File: config.mk
export PLATFORM = ihp-sg13g2
export DESIGN_NAME = mem_wb_reg
export DESIGN_NICKNAME = d
export VERILOG_FILES = /design/src/rtl/mem_wb_reg.sv
export SDC_FILE = /design/constraint.sdc
export NUM_CORES = 1
export LEC_CHECK = 0
export ABC_AREA = 0
export ABC_CLOCK_PERIOD_IN_PS = 1160
export BUFFER_PORTS_ARGS = -buffer_cell sg13g2_buf_2
export CAP_MARGIN = 20
export CORE_ASPECT_RATIO = 1.75
export CORE_MARGIN = 24
export CORE_UTILIZATION = 49
export CTS_CLUSTER_DIAMETER = 120
export DETAILED_ROUTE_END_ITERATION = 7
export PLACE_DENSITY_LB_ADDON = 0.08
export SYNTH_ARGS = -nofsm -noshare
export SYNTH_HDL_FRONTEND = slang
export SYNTH_SLANG_ARGS = --single-unit
export TNS_END_PERCENT = 10
File: constraint.sdc
create_clock -name clk -period 1.16 [get_ports clk]
set_input_delay 0.29 -clock clk [delete_from_list [all_inputs] [get_ports clk]]
set_output_delay 0.29 -clock clk [all_outputs]
set_load 0.03 [all_outputs]
File: src/rtl/mem_wb_reg.sv
// MEM/WB pipeline register for a dual-issue pipeline: per-lane writeback state with stall/flush control.
// Optional retired-instruction counter enabled by defining the RETIRE_CNT_EN macro.
`ifndef D_WIDTH
`define D_WIDTH 32
`endif

module mem_wb_reg #(
  parameter int DW = `D_WIDTH
) (
  input  logic          clk,
  input  logic          rst_n,
  input  logic          i_stall,
  input  logic          i_flush,
  input  logic          i_valid1M,
  input  logic          i_valid2M,
  input  logic          i_RegWrite1M,
  input  logic          i_MemtoReg1M,
  input  logic          i_RegWrite2M,
  input  logic          i_MemtoReg2M,
  input  logic [DW-1:0] i_RD1,
  input  logic [DW-1:0] i_RD2,
  input  logic [DW-1:0] i_ALUOut1M,
  input  logic [DW-1:0] i_ALUOut2M,
  input  logic [3:0]    i_WA1M,
  input  logic [3:0]    i_WA2M,
  output logic          o_valid1W,
  output logic          o_valid2W,
  output logic          o_RegWrite1W,
  output logic          o_RegWrite2W,
  output logic [3:0]    o_WA1W,
  output logic [3:0]    o_WA2W,
  output logic [DW-1:0] o_Result1W,
  output logic [DW-1:0] o_Result2W
`ifdef RETIRE_CNT_EN
  ,
  output logic [31:0]   o_retire_cnt
`endif
);

  typedef struct packed {
    logic          valid;
    logic          reg_write;
    logic          mem_to_reg;
    logic [3:0]    wa;
    logic [DW-1:0] rd;
    logic [DW-1:0] alu_out;
  } lane_t;

  lane_t lane1_q, lane2_q;
  lane_t lane1_d, lane2_d;
  logic  capture;
  logic  wa_conflict;

  assign capture = !i_flush && !i_stall;

  // Both lanes writing the same register: the younger lane 2 must be the one that lands.
  assign wa_conflict = i_valid1M && i_valid2M && i_RegWrite1M && i_RegWrite2M &&
                       (i_WA1M == i_WA2M);

  always_comb begin
    lane1_d            = '0;
    lane1_d.valid      = i_valid1M;
    lane1_d.reg_write  = i_RegWrite1M && i_valid1M && !wa_conflict;
    lane1_d.mem_to_reg = i_MemtoReg1M;
    lane1_d.wa         = i_WA1M;
    lane1_d.rd         = i_RD1;
    lane1_d.alu_out    = i_ALUOut1M;

    lane2_d            = '0;
    lane2_d.valid      = i_valid2M;
    lane2_d.reg_write  = i_RegWrite2M && i_valid2M;
    lane2_d.mem_to_reg = i_MemtoReg2M;
    lane2_d.wa         = i_WA2M;
    lane2_d.rd         = i_RD2;
    lane2_d.alu_out    = i_ALUOut2M;
  end

  // A flush only kills the instructions; data and addresses are left as they were.
  always_ff @(posedge clk) begin
    if (!rst_n) begin
      lane1_q <= '0;
      lane2_q <= '0;
    end else if (i_flush) begin
      lane1_q.valid     <= 1'b0;
      lane1_q.reg_write <= 1'b0;
      lane2_q.valid     <= 1'b0;
      lane2_q.reg_write <= 1'b0;
    end else if (!i_stall) begin
      lane1_q <= lane1_d;
      lane2_q <= lane2_d;
    end
  end

  assign o_valid1W    = lane1_q.valid;
  assign o_valid2W    = lane2_q.valid;
  assign o_RegWrite1W = lane1_q.reg_write;
  assign o_RegWrite2W = lane2_q.reg_write;
  assign o_WA1W       = lane1_q.wa;
  assign o_WA2W       = lane2_q.wa;
  assign o_Result1W   = lane1_q.mem_to_reg ? lane1_q.rd : lane1_q.alu_out;
  assign o_Result2W   = lane2_q.mem_to_reg ? lane2_q.rd : lane2_q.alu_out;

`ifdef RETIRE_CNT_EN
  logic [31:0] retire_cnt_q;
  logic [31:0] retire_inc;

  assign retire_inc = {31'd0, i_valid1M} + {31'd0, i_valid2M};

  // Counts instructions entering WB; wraps naturally at 2^32.
  always_ff @(posedge clk) begin
    if (!rst_n) begin
      retire_cnt_q <= '0;
    end else if (capture) begin
      retire_cnt_q <= retire_cnt_q + retire_inc;
    end
  end

  assign o_retire_cnt = retire_cnt_q;
`endif

endmodule

==> results of run 1 <==
metrics by stage:
stage	setup slack (ns)	util (%)	TNS, ns
floorplan	0.105	-	0
detailed placement	-0.282	62.4	-3.78
global route	-0.248	70.4	-12.88
global placement	-0.00596	62.3	-0.0284
CTS	-0.208	70.2	-10.61
finish	-0.169	70.4	-8.53
metal layers:
| metal | vias up | wire length (µm) |
|---|---|---|
| Metal5 | - | 14 |
| Metal4 | 2 | 268 |
| Metal3 | 47 | 12500 |
| Metal2 | 2215 | 15100 |
| Metal1 | 2746 | - |
sequential cells by signal, summed over array words and instances (netlist names):
| name | count |
|---|---|
| lane2_q | 65 |
| o_WA2W | 4 |
| o_valid2W | 1 |
| o_RegWrite1W | 1 |
| o_RegWrite2W | 1 |
| o_valid1W | 1 |
| o_WA1W | 4 |
| lane1_q | 65 |
logic make-up (layout without fill, tap and decap cells):
group / count (synthesis) / count (layout)
AND/OR/NAND/NOR: 150 / 150
flip-flops: 142 / 142
buffers and inverters: 48 / 363
XOR/XNOR: 4 / 4
multiplexers: 202 / 202
AO/OA/AOI/OAI: 4 / 4
other: 1 / 142
tightest hold or removal path: stages:
cell,delay [ns]
buf_2,0.06
nand2_1,0.04
a221oi_1,0.06
path summary, 6_finish.rpt:
check	startpoint	end	slack, ns	cells past startpoint
setup reg to reg	lane1_q[68]	lane1_q[68]	0.47	4
setup / recovery	lane2_q[68]	o_Result2W[1]	-0.17	4
hold / removal	i_RegWrite1M	o_RegWrite1W	0.12	3
hold reg to reg	o_valid2W	o_valid2W	0.31	2
layout by cell type, fill, tap and decap left out, drive strengths merged:
| master | Yosys | final |
|---|---|---|
| nor3 | 1 | 1 |
| nand2b | 2 | 2 |
| nand2 | 4 | 4 |
| tiehi | 1 | 142 |
| nor2b | 1 | 1 |
| dfrbpq | 142 | 142 |
| nand3b | 1 | 1 |
| mux2 | 202 | 202 |
| a221oi | 1 | 1 |
| and2 | 138 | 138 |
| xor2 | 3 | 3 |
| and4 | 1 | 1 |
| inv | 0 | 14 |
| nor2 | 2 | 2 |
| xnor2 | 1 | 1 |
| buf | 48 | 349 |
| a21oi | 3 | 3 |
power breakdown:
group	switching, mW	internal, mW
registers	0.0775	6.91
logic	0.547	0.767
clock network	1.76	4.12
total	2.39	11.8
area by class of cell:
cell class                 instances  area share, %
sequential                       142           38.2
multi-input combinational        360           28.1
timing repair buffer             300           19.4
clock buffer                      49           8.24
tie                              142           5.65
clock inverter                    14          0.418
what timing repair did:
item | in CTS | in global routing
resized for setup | 72 | 4
pin swaps | 0 | 0
setup endpoints to repair | 64 | 64
setup buffers | 3 | 4
==> key figures, run 1 <==
Drt
  • First-pass DRT Iterations: 4
  • DR iter-0 viols: 178
  • Routed vias: 5010
  • Total wire length: 27800 µm
  • Drt drc: 0
  • Routed length per placed instance: 27.7 µm
  • Vias/cell: 4.98
  • Antenna Nets Post-Route: 0

Setup path
  • Buf/Inv on CP: 3
  • Crit path kind: flip-flop to output port
  • Crit end category: output port
  • Most frequent CP cell: buf_8
  • WP data arrival: 1.04 ns
  • CP Data Required Time: 0.87 ns
  • Max FO, Critical Path: 8
  • CP max stage cell: dfrbpq_2
  • CP top delay family: buffers and inverters
  • CP max stage delay: 0.20 ns
  • Startpoint Class: flip-flop
  • Worst-path cell chain: buf_8, buf_8, mux2_1, buf_4

Clocking
  • CTS Hold Bufs: 0
  • CTS tree: built
  • Cts bufs inserted: 49
  • Clk sinks: 142
  • Clock Latency Late Sink: 0.36 ns
  • H-tree depth: 5
  • Clock Pin Slew Worst Setup and Hold Paths: 0.03 ns
  • Clk buf depth: 3
  • Root Driver: buf_8

Placement
  • Hpwl dp: 22300 µm
  • Area of placed instances: 16200 µm²
  • Placed cell count: 937
  • Quantity of I/O buffers inserted on ports: 221
  • GPL Wtd Cong: 0.616

Final layout
  • Fraction of layout cells with a size suffix above 1: 31.0%
  • Sequential Area: 6960 µm²
  • Area delta synth->final: 41.9%
  • Design area: 18200 µm²
  • Fin nets: 1141
  • N_diodes: 0
  • Filler instances: 1171
  • Final Non-Filler Cells: 1007
  • Multi-input gate area: 5130 µm²

Global routing
  • Initial antenna violation count: 0
  • Metal2 usage: 21.1%
  • GRT busiest layer: Metal2
  • First-pass GRT wire length: 41400 µm
  • Grt ovf: 0
  • Number of global-route vias before repair: 5661
  • Metal3 usage: 13.3%
  • Gr usage total: 8.42%
  • Global-route Metal4 utilization: 0.0199%
  • Largest net degree at the start of global routing: 17

Floorplanning
  • Chip height: 262 µm
  • Tapcell Cnt: 0
  • Starting Density: 49.6%
  • IO Pins: 222
  • DIE AREA: 44700 µm²
  • Core Area: 25900 µm²
  • Row cnt: 56
  • Chip width: 170 µm

STA
  • Peak Freq: 0.752 GHz
  • Hold Slack: 0.119 ns
  • Slew Limit Fails: 0
  • Unrepaired setup endpoints after global routing: yes
  • Max-fanout violation count: 1
  • Final setup viols: 64
  • Relative slew slack: 89.3%
  • Setup ws final: -0.169 ns
  • Worst Skew: 0 ns
  • Final Cycle Share: 115%
  • Final hold violation count: 0
  • Fin crit period: 1.33 ns
  • Worst slew pin tran: 0.268 ns

Synth
  • XOR/XNOR Fraction of Synth Area: 0.452%
  • Synthesis-stage register bit count: 142
  • Syn Inst Count: 551
  • Cell with the most instances after synthesis: mux2_1
  • Compound-cell area share of the yosys netlist: 0.325%
  • Largest area contributor in the netlist: dfrbpq_1
  • Yosys cell types: 20
  • Synth top area share: 54.1%
  • Yosys warns: 1
  • Top FF cell, synth: dfrbpq_1
  • Commonest cells in the synthesized netlist: mux2_1, dfrbpq_1, and2_1
  • Post-synthesis simple-gate area fraction: 10.6%
  • Main combinational cell family by area after synthesis: multiplexers
  • Seq/Total Area, Yosys: 54.1%
  • Multiplexer area fraction after synthesis: 28.5%
  • Post-synth design cell area: 12900 µm²
  • Mean Syn Cell Area: 23.3 µm²
  • Top post-synthesis cells by area: dfrbpq_1, mux2_1, and2_1, buf_8, buf_1

Pwr
  • VDD IR-drop max: 21.1 mV
  • Leak pwr: 642 nW
  • Total power: 14.2 mW
  • Power Density: 778 nW/µm²

Run status
  • Failing checks: fanout limit, setup timing
  • Status: finished, violations left

Hold path
  • Hold crit path type: primary input to flip-flop

Job
  • Max-cap violations: 0
No activity file was read; power rests on OpenSTA's default activity.
==> run 2, diff against run 1 <==
Settings changed: SETUP_SLACK_MARGIN from default to 0.5.
==> key figures, run 2 (synthesized netlist as in run 1, its figures left out) <==
Run status
  • Status: finished, violations left
  • Failing checks: fanout limit, setup timing

Drt
  • DR iter-0 viols: 246 (+38%)
  • Vias/cell: 5.02 (+0.98%)
  • Detailed-routed wire length on Metal3: 12700 µm (+2.1%)
  • Total wire length: 29200 µm (+4.9%)
  • Metal4 Wirelength: 328 µm (+22%)
  • First-pass DRT Iterations: 4 (unchanged)
  • Drt drc: 0 (unchanged)
  • Antenna Nets Post-Route: 0 (unchanged)
  • Max layer used: Metal4
  • Routed length per placed instance: 29.4 µm (+6.2%)
  • DRT Metal2 WL: 16200 µm (+7.1%)
  • Routed vias: 4999 (-0.22%)

STA
  • Relative slew slack: 90.7% (+1.4 points)
  • Max-fanout violation count: 1 (unchanged)
  • Worst slew pin tran: 0.232 ns (-0.0355 ns)
  • Unrepaired setup endpoints after global routing: yes
  • Fin crit period: 1.32 ns (-0.0132 ns)
  • Final setup viols: 64 (unchanged)
  • Slew Limit Fails: 0 (unchanged)
  • Sum of negative setup slack: -8.67 ns (-0.148 ns)
  • Peak Freq: 0.760 GHz (+1.0%)
  • Final Cycle Share: 113% (-1.1 points)
  • Setup ws final: -0.156 ns (+0.0132 ns)
  • Final hold violation count: 0 (unchanged)
  • Hold Slack: 0.117 ns (-0.00148 ns)
  • Worst Skew: 0 ns (unchanged)

Setup path
  • Crit end category: output port
  • WP data arrival: 1.03 ns (about the same)
  • CP max stage cell: dfrbpq_2
  • Most frequent CP cell: buf_16
  • Startpoint Class: flip-flop
  • Worst-path cell chain: buf_16, buf_16, mux2_2, buf_8
  • CP max stage delay: 0.21 ns (about the same)
  • Max FO, Critical Path: 6 (-2)
  • CP Data Required Time: 0.87 ns (about the same)
  • Crit path kind: flip-flop to output port

Pwr
  • Leak pwr: 621 nW (-3.3%)
  • VDD IR-drop max: 14.2 mV (-33%)
  • Total power: 14.4 mW (+1.6%)
  • Power Density: 749 nW/µm² (-3.6%)

Placement
  • Area of placed instances: 16000 µm² (-0.71%)
  • Quantity of I/O buffers inserted on ports: 221 (unchanged)
  • GPL Wtd Cong: 0.605 (-1.8%)
  • Place WS: -0.00419 ns (+0.278 ns)
  • Placed cell count: 926 (-1.2%)
  • Hpwl dp: 22700 µm (+2.0%)

Global routing
  • Initial antenna violation count: 0 (unchanged)
  • Largest net degree at the start of global routing: 17 (unchanged)
  • First-pass GRT wire length: 42800 µm (+3.3%)
  • Number of global-route vias before repair: 5661 (unchanged)
  • Grt ovf: 0 (unchanged)
  • Gr usage total: 8.70% (+0.28 points)

Clocking
  • H-tree depth: 5 (unchanged)
  • Root Driver: buf_8
  • CTS Hold Bufs: 0 (unchanged)
  • Cts bufs inserted: 49 (unchanged)
  • Clk buf depth: 3 (unchanged)
  • Clock Latency Late Sink: 0.36 ns (about the same)
  • Clock Pin Slew Worst Setup and Hold Paths: 0.02 ns (about the same)
  • Clk sinks: 142 (unchanged)
  • CTS tree: built

Final layout
  • Design area: 19200 µm² (+5.4%)
  • Largest registers: lane1_q: 65 flops, lane2_q: 65 flops
  • Fraction of layout cells with a size suffix above 1: 34.2% (+3.2 points)
  • Final core occ: 74.2% (+3.8 points)
  • Commonest non-fill, non-tap cells in the layout: mux2_1, buf_2, tiehi
  • Leading cell type in the layout, fill and taps excluded: mux2_1
  • Fin nets: 1129 (-1.1%)
  • Final Non-Filler Cells: 995 (-1.2%)
  • Area delta synth->final: 49.5%
  • N_diodes: 0 (unchanged)

Hold path
  • Hold crit path type: primary input to flip-flop

Floorplanning
  • Core Area: 25900 µm² (unchanged)
  • Row cnt: 56 (unchanged)
  • DIE AREA: 44700 µm² (unchanged)
  • Tapcell Cnt: 0 (unchanged)
  • IO Pins: 222 (unchanged)
  • Chip height: 262 µm (unchanged)
  • Starting Density: 49.6% (unchanged)
  • Chip width: 170 µm (unchanged)

Job
  • Max-cap violations: 0 (unchanged)
run 2: cell types whose count changed in the layout (fill, tap and decap cells not counted), moves of 12 or more:
cell    change
buf_1      -12
buf_16     +24
buf_2      -29
buf_8      +13
mux2_1     -20
mux2_2     +20
run 2: worst paths after layout:
| path | from | to | slack, ns | cells after the start |
|---|---|---|---|---|
| max | lane2_q[68] | o_Result2W[22] | -0.16 | 4 |
| min | i_RegWrite1M | o_RegWrite1W | 0.12 | 3 |
| max reg2reg | lane2_q[68] | lane2_q[68] | 0.47 | 4 |
| min reg2reg | o_valid2W | o_valid2W | 0.34 | 2 |
run 2: where the power goes:
part           internal, mW  total [mW]  switching (mW)
logic                 0.916        1.49           0.578
clock network          4.12        5.92            1.80
registers              6.91        6.99          0.0801
run 2: timing repair:
action | CTS | global route
setup buffers | 2 | 4
pin swaps | 3 | 5
resized for setup | 153 | 19
endpoints found under the setup margin | 196 | 210
run 2: cell type report:
class	count	area, µm²
flip-flops and latches	142	6970
fillers	1068	6680
multi-input cells	360	5170
repair buffers	288	4470
clock buffers	49	1500
tie cells	142	1030
clock inverters	14	76.2
run 2: worst max-delay path, delay by kind of cell, from the launching register on:
kind / cells / cell delay (ns)
flops: 1 / 0.21
buf+inv: 3 / 0.26
mux: 1 / 0.19
run 2: metal layers:
layer | up-vias | global-route usage (%)
Metal5 | - | 0
Metal2 | 2223 | 22.2
Metal4 | 0 | 0
Metal3 | 55 | 13.4
Metal1 | 2721 | -
==> run 3, diff against run 2 <==
Settings changed: CELL_PAD_IN_SITES_DETAIL_PLACEMENT from default to 1, CELL_PAD_IN_SITES_GLOBAL_PLACEMENT from default to 1, CORE_UTILIZATION 49 to 44.
==> key figures, run 3 (synthesized netlist as in run 1, its figures left out) <==
Global routing
  • Gr usage total: 8.88% (+0.18 points)
  • GRT busiest layer: Metal2
  • Metal2 usage: 23.1% (+0.82 points)
  • Initial antenna violation count: 0 (unchanged)
  • Largest net degree at the start of global routing: 17 (unchanged)
  • Number of global-route vias before repair: 5991 (+5.8%)
  • Global-route Metal4 utilization: 0% (unchanged)
  • Metal3 usage: 13.4% (-0.034 points)
  • First-pass GRT wire length: 47200 µm (+10%)
  • Grt ovf: 0 (unchanged)

Run status
  • Failing checks: fanout limit, setup timing
  • Status: finished, violations left

Drt
  • Total wire length: 32000 µm (+9.5%)
  • Antenna Nets Post-Route: 0 (unchanged)
  • DRT Metal2 WL: 17600 µm (+9.2%)
  • Drt drc: 0 (unchanged)
  • DR iter-0 viols: 200 (-19%)
  • Routed vias: 5143 (+2.9%)
  • Vias/cell: 5.15 (+2.5%)
  • Metal4 Wirelength: 467 µm (+42%)
  • First-pass DRT Iterations: 4 (unchanged)
  • Detailed-routed wire length on Metal3: 13900 µm (+9.0%)
  • Routed length per placed instance: 32.0 µm (+9.0%)

Placement
  • Place WS: -0.0266 ns (-0.0224 ns)
  • Quantity of I/O buffers inserted on ports: 221 (unchanged)
  • Area of placed instances: 16000 µm² (about the same)
  • Hpwl dp: 24500 µm (+7.5%)
  • GPL Wtd Cong: 0.583 (-3.6%)

Setup path
  • Crit end category: output port
  • Startpoint Class: flip-flop
  • WP data arrival: 1.04 ns (about the same)
  • Max FO, Critical Path: 8 (+2)
  • Crit path kind: flip-flop to output port
  • CP Data Required Time: 0.87 ns (about the same)

Clocking
  • Cts bufs inserted: 49 (unchanged)
  • H-tree depth: 5 (unchanged)
  • Clock Pin Slew Worst Setup and Hold Paths: 0.03 ns (about the same)
  • Clock Latency Late Sink: 0.36 ns (about the same)
  • Root Driver: buf_8
  • Clk sinks: 142 (unchanged)
  • Clk buf depth: 3 (unchanged)
  • CTS Hold Bufs: 0 (unchanged)
  • CTS tree: built

Final layout
  • Commonest non-fill, non-tap cells in the layout: mux2_1, buf_2, tiehi
  • Final core occ: 66.8% (-7.4 points)
  • Fin nets: 1133 (+0.35%)
  • Leading cell type in the layout, fill and taps excluded: mux2_1
  • N_diodes: 0 (unchanged)
  • Fraction of layout cells with a size suffix above 1: 35.0% (+0.86 points)
  • Design area: 19200 µm² (about the same)
  • Area delta synth->final: 49.6% (about the same)
  • Largest registers: lane1_q: 65 flops, lane2_q: 65 flops

Pwr
  • VDD IR-drop max: 26.6 mV (+88%)
  • Leak pwr: 698 nW (+12%)
  • Power Density: 753 nW/µm² (+0.50%)
  • Total power: 14.5 mW (+0.53%)

STA
  • Relative slew slack: 91.9% (+1.2 points)
  • Fin crit period: 1.33 ns (+0.0112 ns)
  • Slew Limit Fails: 0 (unchanged)
  • Final Cycle Share: 114% (+0.97 points)
  • Final hold violation count: 0 (unchanged)
  • Worst Skew: 0 ns (unchanged)
  • Peak Freq: 0.753 GHz (-0.84%)
  • Unrepaired setup endpoints after global routing: yes
  • Worst slew pin tran: 0.203 ns (-0.0291 ns)
  • Setup ws final: -0.167 ns (-0.0112 ns)
  • Final setup viols: 64 (unchanged)
  • Max-fanout violation count: 1 (unchanged)

Floorplanning
  • DIE AREA: 48600 µm² (+8.7%)
  • Row cnt: 59 (+5.4%)
  • Starting Density: 44.7% (-5.0 points)
  • Core Area: 28800 µm² (+11%)
  • IO Pins: 222 (unchanged)
  • Tapcell Cnt: 0 (unchanged)
  • Chip height: 274 µm (+4.5%)
  • Chip width: 177 µm (+4.0%)

Hold path
  • Hold crit path type: primary input to flip-flop

Job
  • Max-cap violations: 0 (unchanged)
==> run 3: worst max-delay path: stages (launching register included) <==
cell and delay [ns]:
dfrbpq_2 0.20, buf_16 0.09, buf_16 0.08, mux2_2 0.19, buf_8 0.09
==> run 3: area by class of cell <==
type	instances	area [µm²]
clock inverters	14	76.2
fillers	1641	9560
flip-flops and latches	142	6980
tie cells	142	1030
multi-input cells	360	5170
clock buffers	49	1500
repair buffers	292	4470
==> run 3: through the flow <==
step / cells / TNS [ns] / hold WS (ns)
5_1_grt: 999 / -13.87 / 0.105
6_report: 999 / -9.23 / 0.131
3_5_place_dp: 929 / -0.0867 / 0.301
4_1_cts: 999 / -11.37 / 0.0990
3_3_place_gp: 929 / 0 / 0.287
2_1_floorplan: 692 / 0 / 0.358
==> run 3: what timing repair did <==
item                       CTS  global route
pin swaps                    3             2
gates resized for setup    172             9
setup endpoints to repair  197           209
setup buffers                7             0
==> run 3: routing by layer <==
layer   up-vias  share of wire (%)
Metal2     2359                 55
Metal4        0                1.5
Metal5        -                  0
Metal3       54                 43
Metal1     2730                  -
==> run 3: final timing paths <==
kind / to / cells after the start / slack [ns] / from
max: o_Result1W[2] / 4 / -0.17 / lane1_q[68]
min: o_valid2W / 3 / 0.13 / i_valid2M
max reg2reg: o_RegWrite1W / 3 / 0.48 / o_RegWrite1W
min reg2reg: o_valid1W / 2 / 0.33 / o_valid1W
==> run 3: report_power, final <==
| part | switching, mW | internal, mW |
|---|---|---|
| clock network | 1.85 | 4.12 |
| registers | 0.0827 | 6.92 |
| logic | 0.599 | 0.914 |
| total | 2.53 | 12.0 |
